===== src/rtl/messbauer_diff_discriminator_counter_pkg.sv =====
// Shared pulse-FSM state codes and default sizing for the discriminator counter and its benches.
// Pure declarations: no logic, no latency, no flow control.
package messbauer_diff_discriminator_counter_pkg;

    typedef enum logic [1:0] {
        ST_IDLE       = 2'd0,
        ST_LOWER_HIGH = 2'd1,
        ST_STUCK      = 2'd2
    } pulse_state_e;

    localparam int DEF_NUM_CHANNELS    = 512;
    localparam int DEF_CHANNEL_WIDTH   = 9;
    localparam int DEF_COUNT_WIDTH     = 16;
    localparam int DEF_MIN_LOWER_WIDTH = 2;
    localparam int DEF_MAX_LOWER_WIDTH = 64;

endpackage


===== src/rtl/messbauer_signal_synchronizer.sv =====
// 2-FF synchronizer plus registered rise/fall flags; flags and level appear 3 aclk cycles after the pin.
// No flow control: flags are single-cycle pulses the consumer must take when they occur.
module messbauer_signal_synchronizer (
    input  logic aclk,
    input  logic areset_n,
    input  logic async_in,
    output logic level,
    output logic rise,
    output logic fall
);

    logic meta_q, meta_d;
    logic sync_q, sync_d;
    logic prev_q, prev_d;
    logic rise_q, rise_d;
    logic fall_q, fall_d;

    always_comb begin
        meta_d = async_in;
        sync_d = meta_q;
        prev_d = sync_q;
        rise_d = sync_q & ~prev_q;
        fall_d = ~sync_q & prev_q;
    end

    always_ff @(posedge aclk or negedge areset_n) begin
        if (!areset_n) begin
            meta_q <= 1'b0;
            sync_q <= 1'b0;
            prev_q <= 1'b0;
            rise_q <= 1'b0;
            fall_q <= 1'b0;
        end else begin
            meta_q <= meta_d;
            sync_q <= sync_d;
            prev_q <= prev_d;
            rise_q <= rise_d;
            fall_q <= fall_d;
        end
    end

    // prev_q is the synchronized level delayed to line up with the edge flags
    assign level = prev_q;
    assign rise  = rise_q;
    assign fall  = fall_q;

endmodule


===== src/rtl/messbauer_diff_discriminator_counter.sv =====
// Classifies lower-threshold pulses as accepted/rejected, counts them per channel and emits one result per channel strobe.
// Result appears 1 cycle after the synchronized channel rise; a close while the result is still unconsumed overwrites it and sets overrun.
module messbauer_diff_discriminator_counter
    import messbauer_diff_discriminator_counter_pkg::*;
#(
    parameter int NUM_CHANNELS    = DEF_NUM_CHANNELS,
    parameter int CHANNEL_WIDTH   = DEF_CHANNEL_WIDTH,
    parameter int COUNT_WIDTH     = DEF_COUNT_WIDTH,
    parameter int MIN_LOWER_WIDTH = DEF_MIN_LOWER_WIDTH,
    parameter int MAX_LOWER_WIDTH = DEF_MAX_LOWER_WIDTH
) (
    input  logic                     aclk,
    input  logic                     areset_n,
    input  logic                     lower_threshold,
    input  logic                     upper_threshold,
    input  logic                     channel,
    output logic                     result_valid,
    input  logic                     result_ready,
    output logic [CHANNEL_WIDTH-1:0] channel_index,
    output logic [COUNT_WIDTH-1:0]   accepted_count,
    output logic [COUNT_WIDTH-1:0]   rejected_count,
    output logic                     overrun,
    output logic                     stuck_error
);

    localparam int WW = $clog2(MAX_LOWER_WIDTH + 1);

    logic lower_rise, lower_fall, upper_lvl, upper_rise, chan_rise;
    logic unused_lower_lvl, unused_upper_fall, unused_chan_lvl, unused_chan_fall;

    messbauer_signal_synchronizer u_sync_lower (
        .aclk(aclk), .areset_n(areset_n), .async_in(lower_threshold),
        .level(unused_lower_lvl), .rise(lower_rise), .fall(lower_fall)
    );

    messbauer_signal_synchronizer u_sync_upper (
        .aclk(aclk), .areset_n(areset_n), .async_in(upper_threshold),
        .level(upper_lvl), .rise(upper_rise), .fall(unused_upper_fall)
    );

    messbauer_signal_synchronizer u_sync_channel (
        .aclk(aclk), .areset_n(areset_n), .async_in(channel),
        .level(unused_chan_lvl), .rise(chan_rise), .fall(unused_chan_fall)
    );

    pulse_state_e            state_q, state_d;
    logic [WW-1:0]           width_q, width_d;
    logic                    seen_q, seen_d;
    logic                    stuck_q, stuck_d;
    logic [WW-1:0]           width_inc;
    logic                    seen_now;
    logic                    inc_acc, inc_rej;

    logic [COUNT_WIDTH-1:0]   acc_q, acc_d, rej_q, rej_d;
    logic [COUNT_WIDTH-1:0]   acc_next, rej_next;
    logic [COUNT_WIDTH-1:0]   res_acc_q, res_acc_d, res_rej_q, res_rej_d;
    logic [CHANNEL_WIDTH-1:0] chan_cnt_q, chan_cnt_d, idx_q, idx_d;
    logic                     valid_q, valid_d;
    logic                     overrun_q, overrun_d;

    function automatic logic [COUNT_WIDTH-1:0] sat_inc(input logic [COUNT_WIDTH-1:0] v,
                                                       input logic inc);
        if (inc && (v != {COUNT_WIDTH{1'b1}}))
            return v + COUNT_WIDTH'(1);
        return v;
    endfunction

    // width_inc is the pulse length in cycles including the current one
    always_comb begin
        state_d   = state_q;
        width_d   = width_q;
        seen_d    = seen_q;
        stuck_d   = stuck_q;
        inc_acc   = 1'b0;
        inc_rej   = 1'b0;
        width_inc = width_q + WW'(1);
        seen_now  = seen_q | upper_lvl | upper_rise;
        case (state_q)
            ST_IDLE: begin
                if (lower_rise) begin
                    state_d = ST_LOWER_HIGH;
                    width_d = '0;
                    seen_d  = 1'b0;
                end
            end
            ST_LOWER_HIGH: begin
                width_d = width_inc;
                seen_d  = seen_now;
                if (lower_fall) begin
                    state_d = ST_IDLE;
                    if (width_inc >= WW'(MIN_LOWER_WIDTH)) begin
                        inc_acc = ~seen_now;
                        inc_rej = seen_now;
                    end
                end else if (width_inc >= WW'(MAX_LOWER_WIDTH)) begin
                    state_d = ST_STUCK;
                    stuck_d = 1'b1;
                end
            end
            ST_STUCK: begin
                if (lower_fall)
                    state_d = ST_IDLE;
            end
            default: state_d = ST_IDLE;
        endcase
    end

    // A classification landing on the close cycle belongs to the closing channel
    always_comb begin
        acc_next   = sat_inc(acc_q, inc_acc);
        rej_next   = sat_inc(rej_q, inc_rej);
        acc_d      = acc_next;
        rej_d      = rej_next;
        res_acc_d  = res_acc_q;
        res_rej_d  = res_rej_q;
        idx_d      = idx_q;
        chan_cnt_d = chan_cnt_q;
        overrun_d  = overrun_q;
        valid_d    = valid_q;
        if (valid_q && result_ready)
            valid_d = 1'b0;
        if (chan_rise) begin
            res_acc_d  = acc_next;
            res_rej_d  = rej_next;
            acc_d      = '0;
            rej_d      = '0;
            idx_d      = chan_cnt_q;
            chan_cnt_d = (chan_cnt_q == CHANNEL_WIDTH'(NUM_CHANNELS - 1)) ?
                         '0 : chan_cnt_q + CHANNEL_WIDTH'(1);
            valid_d    = 1'b1;
            if (valid_q && !result_ready)
                overrun_d = 1'b1;
        end
    end

    always_ff @(posedge aclk or negedge areset_n) begin
        if (!areset_n) begin
            state_q    <= ST_IDLE;
            width_q    <= '0;
            seen_q     <= 1'b0;
            stuck_q    <= 1'b0;
            acc_q      <= '0;
            rej_q      <= '0;
            res_acc_q  <= '0;
            res_rej_q  <= '0;
            idx_q      <= '0;
            chan_cnt_q <= '0;
            valid_q    <= 1'b0;
            overrun_q  <= 1'b0;
        end else begin
            state_q    <= state_d;
            width_q    <= width_d;
            seen_q     <= seen_d;
            stuck_q    <= stuck_d;
            acc_q      <= acc_d;
            rej_q      <= rej_d;
            res_acc_q  <= res_acc_d;
            res_rej_q  <= res_rej_d;
            idx_q      <= idx_d;
            chan_cnt_q <= chan_cnt_d;
            valid_q    <= valid_d;
            overrun_q  <= overrun_d;
        end
    end

    assign result_valid   = valid_q;
    assign channel_index  = idx_q;
    assign accepted_count = res_acc_q;
    assign rejected_count = res_rej_q;
    assign overrun        = overrun_q;
    assign stuck_error    = stuck_q;

endmodule

===== config.mk =====
export PLATFORM = ihp-sg13g2
export DESIGN_NAME = messbauer_diff_discriminator_counter
export DESIGN_NICKNAME = d
export VERILOG_FILES = /design/src/rtl/messbauer_diff_discriminator_counter_pkg.sv /design/src/rtl/messbauer_signal_synchronizer.sv /design/src/rtl/messbauer_diff_discriminator_counter.sv
export SDC_FILE = /design/constraint.sdc
export NUM_CORES = 1
export LEC_CHECK = 0
export BUFFER_PORTS_ARGS = -buffer_cell sg13g2_buf_4
export CAP_MARGIN = 20
export CELL_PAD_IN_SITES_DETAIL_PLACEMENT = 2
export CELL_PAD_IN_SITES_GLOBAL_PLACEMENT = 2
export CORE_ASPECT_RATIO = 0.8
export CORE_MARGIN = 20
export CORE_UTILIZATION = 43
export DETAILED_ROUTE_END_ITERATION = 10
export PLACE_DENSITY = 0.91
export SYNTH_ARGS = -nofsm -noshare
export SYNTH_HDL_FRONTEND = slang
export SYNTH_SLANG_ARGS = --single-unit

===== constraint.sdc =====
create_clock -name aclk -period 2.2 [get_ports aclk]
set_input_delay 0.22 -clock aclk [delete_from_list [all_inputs] [get_ports aclk]]
set_output_delay 0.22 -clock aclk [all_outputs]
set_load 0.05 [all_outputs]

-- After elaboration in Yosys (flattened, before gate mapping)
Index checks and enable logic that the tools add are counted.
- flip-flop bits (word level): 108
- input bits: 6
- output and inout bits: 44
- word-level logic and storage cells: 89
- add/sub/neg operators: 4
- $lt $le $gt $ge: 2
- equality and inequality tests: 8
- mux-type cells: 26
- bitwise gates (word level): 12
- reductions and logical operators: 12
- operators with widths (operator ; number):
    $mux 16 ; 6
    $add 16x1->16 const B ; 2
    $ne 16x16->1 const B ; 2
    $pmux 7 s2 ; 1
    $mux 1 ; 11
    $add 9x1->9 const B ; 1
    $eq 9x9->1 const B ; 1
    $mux 9 ; 1
    $mux 2 ; 4
    $add 7x1->7 const B ; 1
    $ge 7x2->1 const B ; 1
    $ge 7x7->1 const B ; 1
    $mux 7 ; 1
    $not 1->1 ; 6
    $pmux 2 s3 ; 1
    $reduce_and 3->1 ; 2
    $and 1x1->1 ; 4
    $logic_and 1x1->1 ; 4
    $ne 2x1->1 const B ; 2
    $reduce_and 2->1 ; 2
    $reduce_bool 2->1 ; 2
    $ne 3x2->1 const B ; 1
    $eq 2x1->1 const B ; 1
    $eq 2x2->1 const B ; 1
    other kinds (4) ; 5

-- Longest topological paths before layout
Gate-level depths: netlist of the first run.
- depth in word-level cells: 10
- gate-level depth with buffers: 9
- depth with buffers taken out: 5

-- Cells and area by module
Synthesis of the first run repeated with hierarchy kept, for this count alone.
- cells, all modules: 510
- area, all modules: 9485.2 µm²
- modules (own cells, without submodules) (module ; times used ; cells an instance ; area an instance (µm²) ; seq. area each (µm²)):
    messbauer_diff_discriminator_counter ; 1 ; 489 ; 8695.9 ; 4653.9
    messbauer_signal_synchronizer ; 3 ; 7 ; 263.1 ; 244.9

-- Least setup slack after synthesis of the first run
Ideal clock, no wire load.
- path kind: reg-to-reg
- from: register width_q[0]
- to: register acc_q[7]
- setup time: 0.125 ns
- arrival time: 1.154 ns
- required time: 2.075 ns
- path slack: 0.921 ns
- cell stages (with the launch flop): 10
- path buffers: 4
- period minus slack after synthesis: 1.279 ns
- cell sequence: dfrbpq_1 -> buf_8 -> and3_1 -> buf_4 -> a221oi_1 -> buf_8 -> nand4_1 -> buf_4 -> or3_1 -> a21oi_2
- cells in the longest elaborated chain, start to end: 9
- ends and longest elaborated chain (what ; line ; RTL):
    start: declaration ; messbauer_diff_discriminator_counter.sv:47 ; logic [WW-1:0] width_q, width_d;
    start signal: assignment ; messbauer_diff_discriminator_counter.sv:152 ; width_q <= width_d;
    $add 7x1->7 ; messbauer_diff_discriminator_counter.sv:76 ; width_inc = width_q + WW'(1);
    $ge 7x2->1 ; messbauer_diff_discriminator_counter.sv:91 ; if (width_inc >= WW'(MIN_LOWER_WIDTH)) begin
    $mux 1 ; messbauer_diff_discriminator_counter.sv:91 ;
    $mux 1 ; messbauer_diff_discriminator_counter.sv:89 ; if (lower_fall) begin
    $mux 1 ; messbauer_diff_discriminator_counter.sv:78 ; case (state_q)
    $logic_and 1x1->1 ; messbauer_diff_discriminator_counter.sv:63 ; if (inc && (v != {COUNT_WIDTH{1'b1}}))
    $mux 1 ; messbauer_diff_discriminator_counter.sv:63 ;
    $mux 16 ; messbauer_diff_discriminator_counter.sv:65 ; return v;
    $mux 16 ; messbauer_diff_discriminator_counter.sv:122 ; if (chan_rise) begin
    named net acc_d[7] ; messbauer_diff_discriminator_counter.sv:54 ; logic [COUNT_WIDTH-1:0] acc_q, acc_d, rej_q, rej_d;
    end signal: assignment ; messbauer_diff_discriminator_counter.sv:142 ; acc_q <= '0;
    end signal: assignment ; messbauer_diff_discriminator_counter.sv:155 ; acc_q <= acc_d;
    end: declaration ; messbauer_diff_discriminator_counter.sv:54 ;
The timed path passes the listed nets, and every way through them passes these cells.
A chain may end at the register's enable or synchronous reset.

-- Worst setup path after layout of the first run
- from: register width_q[0]
- to: register res_acc_q[11], in the netlist accepted_count[11]
- cells in the longest elaborated chain, start to end: 8
- ends and longest elaborated chain (what ; line ; RTL):
    $add 7x1->7 ; messbauer_diff_discriminator_counter.sv:76 ;
    $ge 7x2->1 ; messbauer_diff_discriminator_counter.sv:91 ;
    $mux 1 ; messbauer_diff_discriminator_counter.sv:91 ;
    $mux 1 ; messbauer_diff_discriminator_counter.sv:89 ;
    $mux 1 ; messbauer_diff_discriminator_counter.sv:78 ;
    $logic_and 1x1->1 ; messbauer_diff_discriminator_counter.sv:63 ;
    $mux 1 ; messbauer_diff_discriminator_counter.sv:63 ;
    $mux 16 ; messbauer_diff_discriminator_counter.sv:65 ;
    end signal: assignment ; messbauer_diff_discriminator_counter.sv:157 ; res_acc_q <= res_acc_d;
    end: declaration ; messbauer_diff_discriminator_counter.sv:56 ; logic [COUNT_WIDTH-1:0] res_acc_q, res_acc_d, res_rej_q, res_rej_d;
No other way between the ends.

==> impl_metrics.ini, run 1 <==
[layout]
diodes = 0
stdcell_count = 545
seqCellArea_mm2 = 0.00529
nets = 549
multi_input_area_mm2 = 0.00322
nFillCells = 1190
area_growth_pct = 16.1
post_route_cells_drive_above_1_share = 0.138
fin_util = 0.518

[routing]
firstDrtPassIters = 4
drcViolationCount = 0
drtAntennaViolNets = 0
route.detailed.wl_per_inst_um = 32.4
wl_metal4_um = 327
wl_metal2_um = 10500
drt-total-wl_um = 17700
viasPerCell = 6.84
vias = 3727
drt_iter0_drc = 203
wl_metal3_um = 6820

[pwr]
power_density_mw_per_mm2 = 508
cellLeakagePower_nw = 664
peakVddDrop_v = 0.00808
power.total_w = 0.00530

[synth]
synth-xor-area-share = 0.0485
netlist_area_mm2 = 0.00898
yosys.area_share.simple = 0.212
ys_seq_area_frac = 0.589
synth_comb_area_leader = simple AND/OR/NAND/NOR gates
synth_nets = 474
yosys-top-cells-area = dfrbpq_1 59%, nor2_1 4.4%, xor2_1 3.6%, nand4_1 3.5%, a21oi_1 2.8%
synth_area_per_cell_um2 = 19.2
netlist.top_cell.by_area = dfrbpq_1
synthMuxAreaShare = 0.0263
synth-compound-area-share = 0.0717
synth-seq-cells = 108
ys_dominant_reg_cell = dfrbpq_1
synth_top_area_share = 0.589
netlist_instances = 468
synth.most_common_cell = dfrbpq_1
synthTopCellsByCount = 108 x dfrbpq_1, 55 x nor2_1, 29 x nand4_1
yosysUniqueCellTypes = 32
synth_warnings = 1

[floorplan]
row_count = 33
die-height_um = 169
taps = 0
die-area_mm2 = 0.0341
die_w_um = 202
start_util = 0.446
io_pins = 50
coreArea_mm2 = 0.0201

[timing]
rsz0062_at_grt = false
hold_viol = 0
fanout_violations = 1
tightest_slew_ps = 706
setup_viol = 0
hold_ws_ps = 126
finalCritPeriodShare = 0.885
max_freq_mhz = 514
slew_viol_final = 0
relSlewSlack = 0.718
fin_tns_setup_ps = 0
period_minus_slack_ps = 1950
skew_ps = 3.28

[placed_design]
routabilityCongestion = 0.477
portBuffers = 49
dp_cells = 521
detailed_place_hpwl_um = 12900

[worst_setup_path]
path_class = reg -> reg
end_kind = flip-flop
r2r_cells = 5
worst_setup_path_start_kind = flip-flop
cp.required_ps = 2380
cp_max_fo = 8
cp.arrival_ps = 2120
r2r-end = accepted_count[11]
regToRegSetupSlack_ps = 250
r2r-start = width_q[0]

[clock_tree]
cts_tree = built
clk_latency_ps = 300
cts_max_level = 4
root_buffer = buf_8
cts_resized = 0
numCtsBuffers = 17
cts.sinks = 108
path_clk_slew_ps = 30
clockBufferDepth = 2

[global_routing]
gr-total-overflow = 0
grt_pass1_vias = 3982
grt.total_usage = 0.0711
antenna_found_initial = 0
grt_pass1_wl_um = 28100
grt_max_degree = 17

[run_status]
violations = max-fanout violations
status = complete, but fails checks

[hold_path]
hold_class = in -> async

[flow_run]
max_cap_viol_count = 0
==> metal layers <==
layer,share of wire,GRT usage,up-vias
Metal1,-,-,1861
Metal2,0.60,0.196,1806
Metal3,0.39,0.0978,60
Metal4,0.018,0.000517,0
Metal5,0,0,-
==> critical path: stages (launching register included) <==
cell and delay (ps):
dfrbpq_1 240, and3_1 170, a221oi_1 600, nand4_1 490, or4_1 270, nand3_1 50
==> placed cells by master, fill, tap and decap left out, types with 3 or more instances in the layout <==
cell	instances
a21oi_1	28
a21oi_2	3
a22oi_1	9
and2_1	18
and3_1	9
and4_1	10
buf_1	40
buf_16	16
buf_4	49
dfrbpq_1	108
dlygate4sd3_1	3
inv_1	18
mux2_1	13
nand2_1	23
nand2b_1	6
nand3_1	18
nand4_1	29
nor2_1	55
nor2b_1	6
nor3_1	7
o21ai_1	23
or3_1	5
or4_1	6
xnor2_1	8
xor2_1	22
==> sequential cells by signal, indices dropped and copies added, names as in the netlist, 2 cells and up <==
register	flops
rej_q	16
channel_index	9
chan_cnt_q	9
rejected_count	16
state_q	2
accepted_count	16
acc_q	16
width_q	7
==> layout make-up <==
cell class | instances | share of cell area
clock inverter | 4 | 0.00209
inverter | 14 | 0.00731
clock buffer | 17 | 0.0719
multi-input combinational | 308 | 0.309
timing repair buffer | 94 | 0.103
sequential | 108 | 0.508
==> logic make-up after synthesis <==
group	count (synthesis)
AOI/OAI and AO/OA	66
xor gates and xnor gates	30
buffers and inverters	52
DFF	108
muxes	13
and+or+nand+nor	199
==> power breakdown <==
part	switching, W	total [W]	internal (W)
Combinational	0.000380	0.000595	0.000215
Clock	0.000563	0.00166	0.00109
Sequential	0.000129	0.00304	0.00291
==> stage by stage <==
step / area [um^2] / setup WS, ps
floorplan: 8980 / 921
global placement: 9600 / 536
detailed placement: 9600 / 358
CTS: 10400 / 294
global route: 10400 / 157
finish: 10400 / 253
==> worst max-delay path by stage <==
| stage | start | endpoint | slack, ps | cells after the start |
|---|---|---|---|---|
| 5_1_grt | width_q[0] | accepted_count[11] | 160 | 5 |
| 3_5_place_dp | width_q[0] | accepted_count[11] | 360 | 5 |
| 6_report | width_q[0] | accepted_count[11] | 250 | 5 |
| 4_1_cts | width_q[0] | accepted_count[11] | 290 | 5 |
| 3_3_place_gp | width_q[0] | acc_q[8] | 540 | 6 |
| 2_1_floorplan | width_q[0] | acc_q[7] | 920 | 9 |
==> timing repair <==
item	4_1_cts	5_1_grt
setup buffers	0	0
setup endpoints to repair	0	0
endpoints found under the hold margin	3	0
hold buffers	3	0
Note: power is estimated with default switching activity, not from simulation.
==> run 2: changes to the inputs <==
ABC_AREA = 1   (was default)
PLACE_DENSITY = 0.92   (was 0.91)
REMOVE_ABC_BUFFERS = 1   (was default)
==> impl_metrics.ini, run 2 <==
[run_status]
status = complete, but fails checks
violations = max-fanout violations

[synth]
yosys-top-cells-area = dfrbpq_1 65%, nor2_1 7.2%, xnor2_1 4.8%, a21oi_1 4.3%, nand2_1 3.8%
synth_warnings = 1
synth_comb_area_leader = simple AND/OR/NAND/NOR gates
synth-compound-area-share = 0.0631
synth.most_common_cell = dfrbpq_1
yosysUniqueCellTypes = 22
synthMuxAreaShare = 0.00898
netlist.top_cell.by_area = dfrbpq_1
netlist_instances = 427
synth_top_area_share = 0.655
ys_dominant_reg_cell = dfrbpq_1
ys_seq_area_frac = 0.655
synth-seq-cells = 108
yosys.area_share.simple = 0.178
synthTopCellsByCount = 108 x dfrbpq_1, 80 x nor2_1, 42 x nand2_1
synth-xor-area-share = 0.0593
synth_area_per_cell_um2 = 18.9
netlist_area_mm2 = 0.00808

[routing]
viasPerCell = 6.09
drtAntennaViolNets = 0
vias = 3258
drt-total-wl_um = 16300
route.detailed.wl_per_inst_um = 30.5
firstDrtPassIters = 4
drcViolationCount = 0
drt_iter0_drc = 125

[worst_setup_path]
cp.arrival_ps = 2320
slowest_delay_ps = 220
worst_setup_path_start_kind = flip-flop
crit_top_cell = nand3_1
path_class = reg -> reg
cp_cell_sequence = inv_1 -> nor2_2 -> nand3_1 -> o21ai_1 -> nand2_2 -> nand2_2 -> nand3_1 -> nor3_2 -> nand3_1 -> nor3_2 -> buf_1 -> buf_1 -> nand2b_1 -> a21oi_1
crit_path_top_delay_cell = nor3_2
cp_max_fo = 5
cp.required_ps = 2370
end_kind = flip-flop

[global_routing]
grt_max_degree = 17
grt_pass1_vias = 3575
antenna_found_initial = 0
grt_pass1_wl_um = 24800
gr-total-overflow = 0
grt.total_usage = 0.0695

[clock_tree]
path_clk_slew_ps = 30
cts.sinks = 108
clk_latency_ps = 300
cts_max_level = 4
cts_tree = built
root_buffer = buf_8
clockBufferDepth = 2
numCtsBuffers = 17

[floorplan]
io_pins = 50
taps = 0
coreArea_mm2 = 0.0179
die-height_um = 163
start_util = 0.451
die-area_mm2 = 0.0314
die_w_um = 193
row_count = 31

[timing]
tightest_slew_ps = 248
slew_viol_final = 0
finalCritPeriodShare = 0.977
skew_ps = 13.1
fin_tns_setup_ps = 0
max_freq_mhz = 465
period_minus_slack_ps = 2150
setup_ws_ps = 50.0
fanout_violations = 1
relSlewSlack = 0.901
hold_viol = 0
setup_viol = 0

[layout]
diodes = 0
finalInstanceArea_mm2 = 0.00988
multi_input_area_mm2 = 0.00252
area_growth_pct = 22.2
post_route_cells_drive_above_1_share = 0.151
layout_commonest_cell = dfrbpq_1
nets = 539
seqCellArea_mm2 = 0.00529
nFillCells = 1038
fin_util = 0.551
stdcell_count = 535
layout_common_cells = 106 x dfrbpq_1, 79 x nor2_1, 49 x buf_4

[placed_design]
placed_cell_area_mm2 = 0.00898
detailed_place_hpwl_um = 11200
dp_cells = 501
portBuffers = 49
pre_cts_slack_ps = 58.9
routabilityCongestion = 0.504

[pwr]
power_density_mw_per_mm2 = 543
peakVddDrop_v = 0.00476
cellLeakagePower_nw = 563

[hold_path]
hold_class = in -> reg

[flow_run]
max_cap_viol_count = 0
## run 2: cell count changes after synthesis, sizes merged, moves of 15 or more
| cell | previous run | this run |
|---|---|---|
| nand2 | 23 | 45 |
| nand4 | 29 | 4 |
| and2 | 18 | 3 |
| xor2 | 22 | 6 |
| buf | 38 | 12 |
| nor2 | 55 | 84 |
| xnor2 | 8 | 27 |
| inv | 14 | 37 |
## run 2: critical path: cells and delay by family, from the launching register on
family / cells / cell delay, ps
AND/OR/NAND/NOR: 9 / 1300
flip-flops: 1 / 200
buffers and inverters: 3 / 280
AO/OA/AOI/OAI: 2 / 240
## run 2: kinds of logic (layout without fill, tap and decap cells)
family                    count (synthesis)  in the layout
DFF                                     108            108
muxes                                     4              4
AOI/OAI and AO/OA                        55             55
and+or+nand+nor                         178            178
xor gates and xnor gates                 33             33
buffers and inverters                    49            157
## run 2: area by class of cell
type	count	area share
inverter	37	0.0204
multi-input combinational	270	0.255
clock buffer	17	0.0759
clock inverter	4	0.00220
timing repair buffer	99	0.111
sequential	108	0.536
## run 2: repair_timing
action	in CTS	in global routing
hold endpoints to repair	1	1
resized for setup	0	6
setup endpoints to repair	0	16
hold buffers	1	1
setup buffers	0	11
## run 2: worst paths after layout
kind                                     start                   to  slack, ps  depth (start not counted)
max                                 width_q[2]    rejected_count[7]         50                         14
min                            lower_threshold  u_sync_lower.meta_q         20                          1
max reg2reg                         width_q[2]    rejected_count[7]         50                         14
min reg2reg                u_sync_lower.meta_q  u_sync_lower.prev_d        190                          0
max in group asynchronous             areset_n  u_sync_lower.meta_q       1310                          4
min in group asynchronous             areset_n     channel_index[5]        140                          1
## run 2: metrics by stage
| step | hold slack (ps) | total power, W |
|---|---|---|
| after global placement | 186 | 0.00367 |
| after floorplan | 184 | 0.00343 |
| final | 20.1 | 0.00537 |
| after global routing | 8.81 | 0.00553 |
| after detailed placement | 189 | 0.00371 |
| after CTS | 1.74 | 0.00538 |
## run 2: per-layer routing
metal,vias up,wire length [um],GRT usage
Metal1,1671,-,-
Metal3,50,6480,0.104
Metal5,-,10,0
Metal4,2,239,0
Metal2,1535,9610,0.183
## run 2: report_power, final
part / switching, W / total [W] / internal, W
Clock: 0.000562 / 0.00166 / 0.00109
Combinational: 0.000437 / 0.000663 / 0.000226
Sequential: 0.000111 / 0.00305 / 0.00294
Total: 0.00111 / 0.00537 / 0.00426
